## src/rtl/armcpu_pkg.sv

```systemverilog
`default_nettype none
// ============================================================================
// Module   : armcpu_pkg
// Purpose  : Shared widths, register indices, addressing-mode encoding and
//            sequencer state encoding for the LDM/STM transfer engine.
// Revision : 1.0 - initial release
// ============================================================================
package armcpu_pkg;

  localparam int WORD_SIZE  = 32;
  localparam int NUM_REGS   = 16;
  localparam int ADDR_WIDTH = 4;

  // r15 is the program counter
  localparam logic [ADDR_WIDTH-1:0] PC_IDX = 4'd15;

  // Addressing mode as {up, pre}
  typedef enum logic [1:0] {
    MODE_DA = 2'b00,
    MODE_DB = 2'b01,
    MODE_IA = 2'b10,
    MODE_IB = 2'b11
  } addr_mode_e;

  typedef enum logic [1:0] {
    ST_IDLE  = 2'd0,
    ST_XFER  = 2'd1,
    ST_WBACK = 2'd2,
    ST_DONE  = 2'd3
  } state_e;

endpackage
`default_nettype wire

```

## src/rtl/ldm_stm_sequencer_lsb.sv

```systemverilog
`default_nettype none
// ============================================================================
// Module   : lowest_set_bit
// Purpose  : Combinational priority encoder (lowest set bit) plus popcount
//            over a register list.
// Revision : 1.0 - initial release
// ============================================================================
module lowest_set_bit
  import armcpu_pkg::*;
#(
  parameter int NUM_REGS   = armcpu_pkg::NUM_REGS,
  parameter int ADDR_WIDTH = armcpu_pkg::ADDR_WIDTH
) (
  input  logic [NUM_REGS-1:0]   vec,
  output logic [ADDR_WIDTH-1:0] idx,
  output logic [ADDR_WIDTH:0]   count
);

  // Scan high to low so the last hit written is the lowest set bit
  always_comb begin
    idx   = '0;
    count = '0;
    for (int i = NUM_REGS - 1; i >= 0; i--) begin
      if (vec[i]) begin
        idx = ADDR_WIDTH'(i);
      end
      count = count + (ADDR_WIDTH + 1)'(vec[i]);
    end
  end

endmodule
`default_nettype wire

```

## src/rtl/ldm_stm_sequencer.sv

```systemverilog
`default_nettype none
// ============================================================================
// Module   : ldm_stm_sequencer
// Purpose  : LDM/STM multi-register transfer engine. Walks the register list
//            lowest-first, one memory beat per register, with optional base
//            writeback at the end of the instruction.
// Revision : 1.0 - initial release
// ============================================================================
module ldm_stm_sequencer #(
  parameter int WORD_SIZE       = armcpu_pkg::WORD_SIZE,
  parameter int NUM_REGS        = armcpu_pkg::NUM_REGS,
  parameter int ADDR_WIDTH      = armcpu_pkg::ADDR_WIDTH,
  parameter int PC_STORE_OFFSET = 8
) (
  input  logic                  clk,
  input  logic                  reset,
  input  logic                  start,
  input  logic                  is_load,
  input  logic                  up,
  input  logic                  pre,
  input  logic                  wback,
  input  logic [ADDR_WIDTH-1:0] base_reg,
  input  logic [WORD_SIZE-1:0]  base_addr,
  input  logic [NUM_REGS-1:0]   reg_list,
  output logic                  busy,
  output logic                  done,
  output logic                  mem_req,
  output logic                  mem_we,
  output logic [WORD_SIZE-1:0]  mem_addr,
  output logic [WORD_SIZE-1:0]  mem_wdata,
  input  logic [WORD_SIZE-1:0]  mem_rdata,
  input  logic                  mem_ready,
  output logic [ADDR_WIDTH-1:0] read_rn,
  input  logic [WORD_SIZE-1:0]  rn_out,
  input  logic [WORD_SIZE-1:0]  pc_out,
  output logic                  rd_we,
  output logic [ADDR_WIDTH-1:0] write_rd,
  output logic [WORD_SIZE-1:0]  rd_in,
  output logic                  pc_we,
  output logic [WORD_SIZE-1:0]  pc_in
);

  import armcpu_pkg::*;

  state_e                  state_q, state_d;
  logic [NUM_REGS-1:0]     list_q, list_d;
  logic [WORD_SIZE-1:0]    addr_q, addr_d;
  logic [WORD_SIZE-1:0]    final_q, final_d;
  logic                    is_load_q, is_load_d;
  logic                    wback_q, wback_d;
  logic                    base_in_list_q, base_in_list_d;
  logic [ADDR_WIDTH-1:0]   base_reg_q, base_reg_d;

  logic [NUM_REGS-1:0]     enc_vec;
  logic [ADDR_WIDTH-1:0]   enc_idx;
  logic [ADDR_WIDTH:0]     enc_cnt;
  logic [WORD_SIZE-1:0]    four_n;
  addr_mode_e              mode;

  // One encoder serves both the command decode (IDLE) and the list walk
  assign enc_vec = (state_q == ST_IDLE) ? reg_list : list_q;

  lowest_set_bit #(
    .NUM_REGS   (NUM_REGS),
    .ADDR_WIDTH (ADDR_WIDTH)
  ) u_lsb (
    .vec   (enc_vec),
    .idx   (enc_idx),
    .count (enc_cnt)
  );

  assign four_n = {{(WORD_SIZE - ADDR_WIDTH - 3){1'b0}}, enc_cnt, 2'b00};
  assign mode   = addr_mode_e'({up, pre});

  // State and latched-command registers
  always_ff @(posedge clk or negedge reset) begin
    if (!reset) begin
      state_q        <= ST_IDLE;
      list_q         <= '0;
      addr_q         <= '0;
      final_q        <= '0;
      is_load_q      <= 1'b0;
      wback_q        <= 1'b0;
      base_in_list_q <= 1'b0;
      base_reg_q     <= '0;
    end else begin
      state_q        <= state_d;
      list_q         <= list_d;
      addr_q         <= addr_d;
      final_q        <= final_d;
      is_load_q      <= is_load_d;
      wback_q        <= wback_d;
      base_in_list_q <= base_in_list_d;
      base_reg_q     <= base_reg_d;
    end
  end

  // Next-state, command latch and all port outputs
  always_comb begin
    state_d        = state_q;
    list_d         = list_q;
    addr_d         = addr_q;
    final_d        = final_q;
    is_load_d      = is_load_q;
    wback_d        = wback_q;
    base_in_list_d = base_in_list_q;
    base_reg_d     = base_reg_q;

    busy      = 1'b0;
    done      = 1'b0;
    mem_req   = 1'b0;
    mem_we    = 1'b0;
    mem_addr  = '0;
    mem_wdata = '0;
    read_rn   = '0;
    rd_we     = 1'b0;
    write_rd  = '0;
    rd_in     = '0;
    pc_we     = 1'b0;
    pc_in     = '0;

    case (state_q)
      ST_IDLE: begin
        if (start) begin
          list_d         = reg_list;
          is_load_d      = is_load;
          wback_d        = wback;
          base_reg_d     = base_reg;
          base_in_list_d = reg_list[base_reg];
          case (mode)
            MODE_IA: addr_d = base_addr;
            MODE_IB: addr_d = base_addr + WORD_SIZE'(4);
            MODE_DA: addr_d = base_addr - four_n + WORD_SIZE'(4);
            default: addr_d = base_addr - four_n;
          endcase
          final_d = up ? (base_addr + four_n) : (base_addr - four_n);
          state_d = (enc_cnt != '0) ? ST_XFER : ST_DONE;
        end
      end

      ST_XFER: begin
        busy     = 1'b1;
        mem_req  = 1'b1;
        mem_we   = !is_load_q;
        mem_addr = addr_q;
        if (!is_load_q) begin
          read_rn   = enc_idx;
          // A stored PC reads ahead by the pipeline offset
          mem_wdata = (enc_idx == PC_IDX) ? (pc_out + WORD_SIZE'(PC_STORE_OFFSET)) : rn_out;
        end
        if (mem_ready) begin
          if (is_load_q) begin
            if (enc_idx == PC_IDX) begin
              pc_we = 1'b1;
              pc_in = mem_rdata & ~WORD_SIZE'(3);
            end else begin
              rd_we    = 1'b1;
              write_rd = enc_idx;
              rd_in    = mem_rdata;
            end
          end
          addr_d = addr_q + WORD_SIZE'(4);
          list_d = list_q & ~(NUM_REGS'(1) << enc_idx);
          if (enc_cnt == (ADDR_WIDTH + 1)'(1)) begin
            // A loaded base wins over writeback
            state_d = (wback_q && !(is_load_q && base_in_list_q)) ? ST_WBACK : ST_DONE;
          end
        end
      end

      ST_WBACK: begin
        busy     = 1'b1;
        rd_we    = 1'b1;
        write_rd = base_reg_q;
        rd_in    = final_q;
        state_d  = ST_DONE;
      end

      ST_DONE: begin
        done    = 1'b1;
        state_d = ST_IDLE;
      end

      default: state_d = ST_IDLE;
    endcase
  end

endmodule
`default_nettype wire

```

## config.mk

```make
export PLATFORM = ihp-sg13g2
export DESIGN_NAME = ldm_stm_sequencer
export DESIGN_NICKNAME = d
export VERILOG_FILES = /design/src/rtl/armcpu_pkg.sv /design/src/rtl/ldm_stm_sequencer_lsb.sv /design/src/rtl/ldm_stm_sequencer.sv
export SDC_FILE = /design/constraint.sdc
export NUM_CORES = 1
export LEC_CHECK = 0
export CORE_MARGIN = 18
export CORE_UTILIZATION = 45
export DETAILED_ROUTE_END_ITERATION = 10
export DONT_BUFFER_PORTS = 1
export HOLD_SLACK_MARGIN = 0.1
export PLACE_DENSITY_LB_ADDON = 0.3
export SETUP_SLACK_MARGIN = 0.3
export SLEW_MARGIN = 15
export SYNTH_ARGS = -nofsm -noshare
export SYNTH_HDL_FRONTEND = slang
export SYNTH_SLANG_ARGS = --single-unit
```

## constraint.sdc

```tcl
create_clock -name clk -period 5.6 [get_ports clk]
set_clock_uncertainty 0.2 [all_clocks]
set_input_delay 0.84 -clock clk [delete_from_list [all_inputs] [get_ports clk]]
set_output_delay 0.84 -clock clk [all_outputs]
set_load 0.02 [all_outputs]
```

==> results.cfg, run 1 <==
[yosys]
synth_area_leader_cell = sg13g2_dfrbpq_1
postSynth.topFlopCell = sg13g2_dfrbpq_1
yosysWarningCount = 1
post_synth_instance_area_sq_mm = 0.02104
post_synth_num_cell_types = 39
synth_top_cells_by_area = sg13g2_dfrbpq_1, sg13g2_o21ai_1, sg13g2_buf_1
ys_ff_latch = 89
synthesis.instances = 1799
seq_area_frac_synth = 0.2072
avgSynthCellArea_sq_um = 11.70
yosysTopAreaCellShare = 0.2072

[drt]
post_dr_vias_cell = 7.156
drtPass1Iterations = 5
antenna_left = 0
dr.first_iter.drc_count = 966
detailroute.via_count = 12050
post_route_metal2_wirelength_um = 25850
metal4_wire_len_um = 2288
remaining_drc_errors = 0
drt_wl_total_um = 56980
mean_routed_wirelength_per_cell_um = 33.84
dr.max_layer_used = Metal5
routed-wl-metal3_um = 28760

[sta]
timing.fmax_mhz = 205.4
grt_setup_unrepaired = false
post_route_minimum_period_ns = 4.869
pins_over_their_fanout_limit = 1
tns_ns = 0
worst_slew_pin_slew_ns = 0.5298
hold_viol = 0
fin_crit_sh = 0.8695
max_slew_margin = 0.7887
slew_viol_final = 0
report.final.setup_viol = 0

[layout]
final-seq-area_sq_mm = 0.004360
final_common_cell = sg13g2_o21ai_1
layout-drive-gt1-share = 0.02257
final_cell_mix = sg13g2_o21ai_1, sg13g2_nand2_1, sg13g2_nor2_1
nFillCells = 2918
multi_input_area_sq_mm = 0.01390
syn2layout_area_growth_pct = -2.293
finish.net_count = 1835
antenna-diode-count = 0
final_cells = 1684

[placed_design]
global_placement_routability_congestion = 0.6691
placed_cells_incl_taps = 1643
place_hpwl_um = 47120
buffer_ports.inserted = 0

[worst_hold_path]
hold_path_startpoint = final_q[27]$_DFFE_PN0P_
hold_path_class = flip-flop to flip-flop

[cts]
source_to_sink_clock_delay_at_the_later_pin_of_the_worst_skew_pair_ns = 0.30
cts.clk_slew.worst_paths_ns = 0.03
cts_buffer_depth = 2
postCtsSetupBuffers = 0
numClockSinks = 89
cts_hold_repair.buffers = 17
tritoncts = done
cts_buffers = 17
htree_levels = 4
cts-resized-gates = 0
cts_root_buffer = sg13g2_buf_8

[worst_setup_path]
timing_worst_setup_path_type = input pin to flip-flop
worst_ep_required_time_ns = 5.56
critical_path.max_fanout = 8
reg2reg_slack_ns = 0.83
worst_ep_arrival_time_ns = 4.83
startpoint = reg_list[14]
worst_setup_path_start_kind = input pin
setup.worst_path.end_class = flip-flop
worstReg2RegStart = state_q[0]$_DFFE_PN0P_
rr_worst_depth = 20
cp_capture_point = addr_q[23]$_DFFE_PN0P_
r2r_end = addr_q[23]$_DFFE_PN0P_

[floorplan]
initial_core_util = 0.4602
tapCellCount = 0
boundaryPins = 298
fp.dieH_um = 252.2
die_area_sq_mm = 0.06363
num_rows = 56
die_x_um = 252.2
floorplan.core_area_sq_mm = 0.04572

[grt]
number_of_antenna_violations_at_the_first_check_in_global_routing = 0
grt-ovfl-total = 0
maximum_number_of_pins_on_one_net_before_global_route_repair = 90
global_route_wire_length_before_repair_um = 84680
grt_use_total = 0.1140
first_global_vias = 11510

[job]
cap_violations = 0

[outcome]
outcome = complete, but fails checks
violations = max-fanout violations
## synthesized netlist by cell type, types with 2 or more instances
cell type,number
sg13g2_nand4_1,19
sg13g2_or2_1,22
sg13g2_dfrbpq_1,89
sg13g2_buf_8,12
sg13g2_a22oi_1,70
sg13g2_or3_1,13
sg13g2_mux2_1,53
sg13g2_nand2_1,184
sg13g2_buf_1,205
sg13g2_inv_1,88
sg13g2_nand3_1,52
sg13g2_xnor2_1,75
sg13g2_and4_1,18
sg13g2_a21oi_2,4
sg13g2_nor4_2,5
sg13g2_nor3_2,4
sg13g2_nor2_1,178
sg13g2_nand2_2,3
sg13g2_nand2b_1,23
sg13g2_buf_16,2
sg13g2_nor2_2,3
sg13g2_o21ai_1,199
sg13g2_buf_2,27
sg13g2_or4_1,10
sg13g2_nor2b_1,17
sg13g2_nor4_1,10
sg13g2_buf_4,13
sg13g2_xor2_1,41
sg13g2_nand3b_1,5
sg13g2_nor3_1,44
sg13g2_and2_1,100
sg13g2_and3_1,19
sg13g2_a21oi_1,107
sg13g2_a221oi_1,36
sg13g2_a21o_1,41
sg13g2_mux4_1,5
## final cells by class
type,instances,share of cell area
multi-input cells,1362,0.6761
clock inverters,7,0.001853
tie cells,2,0.0007060
repair buffers,119,0.04951
flip-flops and latches,89,0.2121
inverters,88,0.02330
clock buffers,17,0.03645
## state kept, by name, indices dropped and copies added (netlist names)
signal          flops
state_q             2
addr_q             32
list_q             16
final_q            32
base_reg_q          4
base_in_list_q      1
wback_q             1
is_load_q           1
## worst min path at each step
| stage | endpoint | cells past startpoint | slack [ns] |
|---|---|---|---|
| 6_report | final_q[27]$_DFFE_PN0P_ | 2 | 0.1 |
| 3_3_place_gp | addr_q[5]$_DFFE_PN0P_ | 2 | 0.07 |
| 4_1_cts | addr_q[4]$_DFFE_PN0P_ | 2 | 0.10 |
| 5_1_grt | list_q[2]$_DFFE_PN0P_ | 2 | 0.12 |
| 2_1_floorplan | addr_q[5]$_DFFE_PN0P_ | 2 | 0.06 |
| 3_5_place_dp | addr_q[5]$_DFFE_PN0P_ | 2 | 0.08 |
## metrics by stage
stage | instance area [sq um] | hold WS (ns) | util | worst slack [ns]
finish | 20560 | 0.09764 | 0.4497 | 0.7308
floorplan | 21050 | 0.06119 | - | 1.090
global route | 20560 | 0.1170 | 0.4497 | 0.3356
CTS | 20560 | 0.1002 | 0.4497 | 0.8053
detailed placement | 19500 | 0.07527 | 0.4264 | 0.5118
global placement | 19500 | 0.07342 | 0.4264 | 0.5939
## per-layer routing
metal,up-vias,global-route usage
Metal5,-,0
Metal4,12,0.001621
Metal3,387,0.2012
Metal2,5781,0.2585
Metal1,5871,-
## cells by family (layout without fill, tap and decap cells)
logic type	count (synthesis)	after routing	synth area share
flip-flops	89	89	0.2072
multiplexers	58	58	0.05476
XOR/XNOR	116	116	0.08002
AO/OA/AOI/OAI	457	457	0.2204
buffers and inverters	347	231	0.1318
AND/OR/NAND/NOR	731	731	0.3054
other	1	2	0.0003449
## critical path, cell delays in order
cell             delay [ns]
sg13g2_xor2_1          0.19
sg13g2_xnor2_1         0.11
sg13g2_a221oi_1        0.19
sg13g2_xnor2_1         0.18
sg13g2_xnor2_1         0.27
sg13g2_or2_1           0.17
sg13g2_a221oi_1        0.39
sg13g2_o21ai_1         0.25
sg13g2_a22oi_1         0.18
sg13g2_a22oi_1         0.25
sg13g2_nor2_1          0.36
sg13g2_o21ai_1         0.14
sg13g2_a21o_1          0.15
sg13g2_a221oi_1        0.33
sg13g2_and3_2          0.29
sg13g2_mux2_1          0.18
sg13g2_a221oi_1        0.11
sg13g2_xor2_1          0.11
sg13g2_a221oi_1        0.15
Power of run 1 is left out: the tool's default activity adds up to more than one toggle a clock period on the data nets, which glitch-free logic cannot reach.
==> inputs of run 2 (changes only) <==
Settings changed: SYNTH_HIERARCHICAL set to 1.
==> run 2 against run 1 <==
The flow still finishes with violations (max-fanout violations). Fmax fell by 0.58%. Sequential share of layout area rose by 0.59 points. Count of clock-buffer cells in the layout did not move. Via count rose by 0.95%. Setup slack got worse by 0.029 ns. Critical path depth rose by 4. Wire length rose by 0.69%. Area after synthesis fell by 5.4%. Sequential cell count did not move. First-iteration DRC count fell by 2.5%. Global-route usage rose by 0.68 points.
==> results.cfg, run 2 <==
[worst_hold_path]
hold_path_depth = 2
hold_path_startpoint = final_q[27]$_DFFE_PN0P_
hold_end = final_q[27]$_DFFE_PN0P_
hold_path_class = flip-flop to flip-flop

[layout]
syn2layout_area_growth_pct = 0.4830
reg_top3 = addr_q (32), final_q (32), list_q (16)
final_common_cell = sg13g2_nand2_1
finish.net_count = 1783
final_cell_mix = sg13g2_nand2_1, sg13g2_o21ai_1, sg13g2_nor2_1
cell_area_after_layout_sq_mm = 0.02000
layout-drive-gt1-share = 0.03064
antenna-diode-count = 0

[cts]
tritoncts = done
cts_root_buffer = sg13g2_buf_8
numClockSinks = 89
cts.clk_slew.worst_paths_ns = 0.03
cts_buffer_depth = 2
cts_buffers = 17
source_to_sink_clock_delay_at_the_later_pin_of_the_worst_skew_pair_ns = 0.30
htree_levels = 4

[yosys]
synth_top_cells_by_area = sg13g2_dfrbpq_1, sg13g2_o21ai_1, sg13g2_nand2_1
avgSynthCellArea_sq_um = 12.08
post_synth_instance_area_sq_mm = 0.01990
postSynth.topFlopCell = sg13g2_dfrbpq_1
synthMostInstantiatedCell = sg13g2_nand2_1
yosysTopAreaCellShare = 0.2191
yosysWarningCount = 4
post_synth_num_cell_types = 42
synthTopCellsByCount = sg13g2_nand2_1, sg13g2_o21ai_1, sg13g2_nor2_1
synthesis.instances = 1648
ys_ff_latch = 89
synth_area_leader_cell = sg13g2_dfrbpq_1
seq_area_frac_synth = 0.2191

[placed_design]
place_area_sq_mm = 0.01905
buffer_ports.inserted = 0
global_placement_routability_congestion = 0.6496
place_hpwl_um = 47500

[worst_setup_path]
critical_path.max_fanout = 8
worst_path_largest_cell_delay_ns = 0.35
r2r_end = addr_q[18]$_DFFE_PN0P_
timing.critical_path.slowest_stage_cell = sg13g2_o21ai_1
reg2reg_slack_ns = 0.70
setup.worst_path.end_class = flip-flop
path_cells = nor2_2 -> buf_1 -> mux2_1 -> xnor2_1 -> xnor2_1 -> nor2_1 -> mux2_1 -> nand4_1 -> xor2_1 -> xor2_1 -> xnor2_1 -> nor2b_1 -> o21ai_1 -> xor2_1 -> nand3_1 -> a221oi_1 -> buf_2 -> buf_1 -> buf_1 -> nand3_1 -> nor3_1 -> o21ai_1 -> a221oi_1
worst_ep_arrival_time_ns = 4.86
worst_ep_required_time_ns = 5.56
timing_worst_setup_path_type = flip-flop to flip-flop
rr_worst_depth = 23
worstReg2RegStart = state_q[1]$_DFFE_PN0P_
startpoint = state_q[1]$_DFFE_PN0P_
worst_setup_path_start_kind = flip-flop

[drt]
dr.first_iter.drc_count = 942
remaining_drc_errors = 0
drt_wl_total_um = 57380
antenna_left = 0
detailroute.via_count = 12170
drtPass1Iterations = 5
post_dr_vias_cell = 7.455
mean_routed_wirelength_per_cell_um = 35.16

[floorplan]
floorplan.core_area_sq_mm = 0.04361
initial_core_util = 0.4564
num_rows = 55
boundaryPins = 298
tapCellCount = 0
die_area_sq_mm = 0.06067
die_x_um = 246.3
fp.dieH_um = 246.3

[grt]
grt_use_total = 0.1208
maximum_number_of_pins_on_one_net_before_global_route_repair = 90
grt-ovfl-total = 0
first_global_vias = 11470
number_of_antenna_violations_at_the_first_check_in_global_routing = 0
global_route_wire_length_before_repair_um = 85260

[outcome]
outcome = complete, but fails checks
violations = max-fanout violations

[sta]
timing.fmax_mhz = 204.2
max_slew_margin = 0.7889
pins_over_their_fanout_limit = 1
hold_viol = 0
report.final.setup_viol = 0
slew_viol_final = 0
grt_setup_unrepaired = false
fin_crit_sh = 0.8746
post_route_minimum_period_ns = 4.898
worst_slew_pin_slew_ns = 0.5294
tns_ns = 0

[job]
cap_violations = 0
==> run 2: changes by cell type in the layout (fill, tap and decap cells not counted), moves of 18 or more <==
| cell | delta |
|---|---|
| sg13g2_o21ai_1 | -53 |
| sg13g2_nor2_1 | -34 |
| sg13g2_nor3_1 | +24 |
| sg13g2_nand2_1 | -22 |
| sg13g2_a21o_1 | -21 |
| sg13g2_nand4_1 | +19 |
| sg13g2_nor4_1 | +19 |
| sg13g2_nand3_1 | +18 |
==> run 2: worst max-delay path by stage <==
stage                             end  slack, ns  cells past startpoint
2_1_floorplan  addr_q[26]$_DFFE_PN0P_       1.36                     23
3_3_place_gp   addr_q[31]$_DFFE_PN0P_       0.64                     20
3_5_place_dp   addr_q[18]$_DFFE_PN0P_       0.48                     21
4_1_cts        addr_q[18]$_DFFE_PN0P_       0.47                     23
5_1_grt        addr_q[14]$_DFFE_PN0P_       0.34                     23
6_report       addr_q[18]$_DFFE_PN0P_       0.70                     23
==> run 2: layout make-up <==
cell class	count	area [sq um]
Fill cell	2716	23610
Multi-Input combinational cell	1285	13290
Sequential cell	89	4360
Timing Repair Buffer	127	978.0
Clock buffer	17	749.3
Inverter	105	571.5
Clock inverter	7	38.10
Tie cell	2	14.52
==> run 2: through the flow <==
step                hold WS (ns)  setup slack [ns]  cells    util
floorplan                0.06344             1.364   1649       -
global route              0.1184            0.3389   1632  0.4586
detailed placement       0.07986            0.4835   1594  0.4367
finish                   0.09354            0.7022   1632  0.4586
global placement         0.07851            0.6412   1594  0.4367
CTS                       0.1008            0.4747   1623  0.4567
==> run 2: cells by family after synthesis <==
logic type,count (synthesis),share of synthesized area
simple gates,747,0.3455
other cells,1,0.0003647
mux,57,0.05707
xor+xnor,101,0.07367
flops,89,0.2191
buf+inv,273,0.1134
compound gates,380,0.1908
==> run 2: layer usage <==
metal	track usage	vias up	routed length [um]
Metal1	-	5745	-
Metal2	0.2889	5787	26290
Metal3	0.1987	621	26800
Metal4	0.004085	13	4114
Metal5	0.001075	-	172
==> run 2: critical path: cells and delay by family, from the launching register on <==
kind	cells	cell delay [ns]
AO/OA/AOI/OAI	4	0.71
XOR/XNOR	6	1.35
buffers and inverters	4	0.73
flip-flops	1	0.21
multiplexers	2	0.45
AND/OR/NAND/NOR	7	1.10
==> run 2: repair_timing <==
item	CTS	global route
setup buffers	0	9
setup endpoints to repair	0	37
hold buffers	5	0
resized for setup	0	2
hold endpoints to repair	5	0
Power of run 2 is left out for the same reason.
==> inputs of run 3 (changes only) <==
Clock period 5.6 ns to 4.4 ns, I/O delays scaled along.
==> run 3 against run 2 <==
The flow still finishes with violations (max-fanout violations). Sequential cell count unchanged. Count of clock-buffer cells in the layout unchanged. Global-route usage increased by 0.087 points. Sequential share of layout area decreased by 1.6 points. Via count increased by 5.7%. Final cell count increased by 7.4%. Utilization increased by 3.7 points. Setup slack got worse by 0.48 ns. Critical path depth decreased by 1. Hold slack improved by 0.0045 ns. First-iteration DRC count increased by 8.7%. Largest cell class unchanged.
==> results.cfg, run 3 (same netlist as run 2, synthesis figures left out) <==
[outcome]
outcome = complete, but fails checks
violations = max-fanout violations

[sta]
slew_viol_final = 0
timing.fmax_mhz = 239.5
grt_setup_unrepaired = true
post_route_minimum_period_ns = 4.176
max_slew_margin = 0.8020
hold_viol = 0
tns_ns = 0
final_critical_path_setup_slack_ns = 0.2240
worst_slew_pin_slew_ns = 0.4964
fin_crit_sh = 0.9491
report.final.setup_viol = 0
pins_over_their_fanout_limit = 1

[layout]
final-seq-area_sq_mm = 0.004364
finish.net_count = 1903
syn2layout_area_growth_pct = 8.624
final_common_cell = sg13g2_buf_1
layout.core_utilization = 0.4958
layout-drive-gt1-share = 0.09589
multi_input_area_sq_mm = 0.01365
nFillCells = 2637
final_cell_mix = sg13g2_buf_1, sg13g2_nand2_1, sg13g2_o21ai_1
reg_top3 = addr_q (32), final_q (32), list_q (16)
antenna-diode-count = 0

[drt]
dr.first_iter.drc_count = 1024
drt_wl_total_um = 59350
detailroute.via_count = 12860
antenna_left = 0
post_dr_vias_cell = 7.337
drtPass1Iterations = 6
mean_routed_wirelength_per_cell_um = 33.88
remaining_drc_errors = 0

[worst_setup_path]
worst_ep_arrival_time_ns = 4.14
timing_worst_setup_path_type = flip-flop to flip-flop
setup.worst_path.end_class = flip-flop
rr_worst_depth = 22
startpoint = state_q[0]$_DFFE_PN0P_
worst_setup_path_start_kind = flip-flop
reg2reg_slack_ns = 0.22
worstReg2RegStart = state_q[0]$_DFFE_PN0P_
r2r_end = addr_q[11]$_DFFE_PN0P_
critical_path.max_fanout = 8
worst_ep_required_time_ns = 4.36

[floorplan]
boundaryPins = 298
die_area_sq_mm = 0.06067
tapCellCount = 0
fp.dieH_um = 246.3
floorplan.core_area_sq_mm = 0.04361
num_rows = 55
initial_core_util = 0.4564
die_x_um = 246.3

[grt]
grt.metal2_usage = 0.2911
number_of_antenna_violations_at_the_first_check_in_global_routing = 0
globalRoutemetal4Util = 0.006665
gr-usage-metal3 = 0.1991
maximum_number_of_pins_on_one_net_before_global_route_repair = 90
grt-busiest-layer = Metal2
grt-ovfl-total = 0
global_route_wire_length_before_repair_um = 86140
first_global_vias = 11560
grt_use_total = 0.1216

[placed_design]
global_placement_routability_congestion = 0.6498
buffer_ports.inserted = 0
place_hpwl_um = 47530
dp_slack_ns = -0.08684

[cts]
cts_buffer_depth = 2
source_to_sink_clock_delay_at_the_later_pin_of_the_worst_skew_pair_ns = 0.30
htree_levels = 4
tritoncts = done
cts_root_buffer = sg13g2_buf_8
cts.clk_slew.worst_paths_ns = 0.03
numClockSinks = 89
cts_buffers = 17

[worst_hold_path]
hold_path_class = flip-flop to flip-flop
hold_path_depth = 2
hold_path_startpoint = final_q[26]$_DFFE_PN0P_
hold_end = final_q[26]$_DFFE_PN0P_

[job]
cap_violations = 0
run 3: cell count changes in the layout (fill, tap and decap cells not counted), sizes merged:
cell         delta
dlygate4sd3     +1
buf           +119
run 3: stage by stage:
stage                     area [sq um]  cells  hold slack, ns
after floorplan                  19920   1649         0.06344
after global placement           19290   1624         0.07740
after CTS                        20390   1675          0.1008
after detailed placement         19290   1624         0.07976
final                            21620   1752         0.09805
after global routing             21620   1752          0.1164
run 3: routing by layer:
metal / part of all wire / wire (um) / vias to the layer above
Metal1: - / - / 5989
Metal2: 0.47 / 27770 / 6138
Metal3: 0.46 / 27260 / 714
Metal4: 0.071 / 4222 / 14
Metal5: 0.0017 / 101 / -
run 3: critical path: stages (launching register included):
cell and delay (ns):
sg13g2_dfrbpq_2 0.19, sg13g2_nor2_2 0.11, sg13g2_buf_8 0.12, sg13g2_mux2_1 0.18, sg13g2_xnor2_1 0.10, sg13g2_xnor2_1 0.18
sg13g2_xor2_1 0.21, sg13g2_buf_2 0.14, sg13g2_xnor2_1 0.14, sg13g2_a21oi_2 0.09, sg13g2_nor2_2 0.17, sg13g2_xor2_1 0.17
sg13g2_xnor2_1 0.17, sg13g2_nand2b_2 0.16, sg13g2_a221oi_1 0.32, sg13g2_a221oi_1 0.18, sg13g2_or4_2 0.28, sg13g2_a22oi_1 0.15
sg13g2_buf_4 0.17, sg13g2_and3_1 0.16, sg13g2_a221oi_1 0.08, sg13g2_or4_1 0.23, sg13g2_a221oi_1 0.12
run 3: worst max-delay path by stage:
stage                     cells after the start                      to  slack (ns)
after global routing                         22  addr_q[11]$_DFFE_PN0P_        0.03
after floorplan                              23  addr_q[26]$_DFFE_PN0P_        0.35
final                                        22  addr_q[11]$_DFFE_PN0P_        0.22
after CTS                                    24  addr_q[26]$_DFFE_PN0P_        0.28
after global placement                       20  addr_q[30]$_DFFE_PN0P_        0.04
after detailed placement                     22  addr_q[26]$_DFFE_PN0P_       -0.09
run 3: final cells by class:
cell class                      count  share of cell area
Multi-Input combinational cell   1285              0.6315
Tie cell                            2           0.0006714
Clock buffer                       17             0.03466
Sequential cell                    89              0.2018
Timing Repair Buffer              247              0.1031
Clock inverter                      7            0.001762
Inverter                          105             0.02644
run 3: what timing repair did:
item                       CTS  global route
setup endpoints to repair  122           106
hold buffers                 6             0
gates resized for setup     12           115
pin swaps                   16           108
setup buffers               21            77
hold endpoints to repair     6             0
Power of run 3 is left out for the same reason.
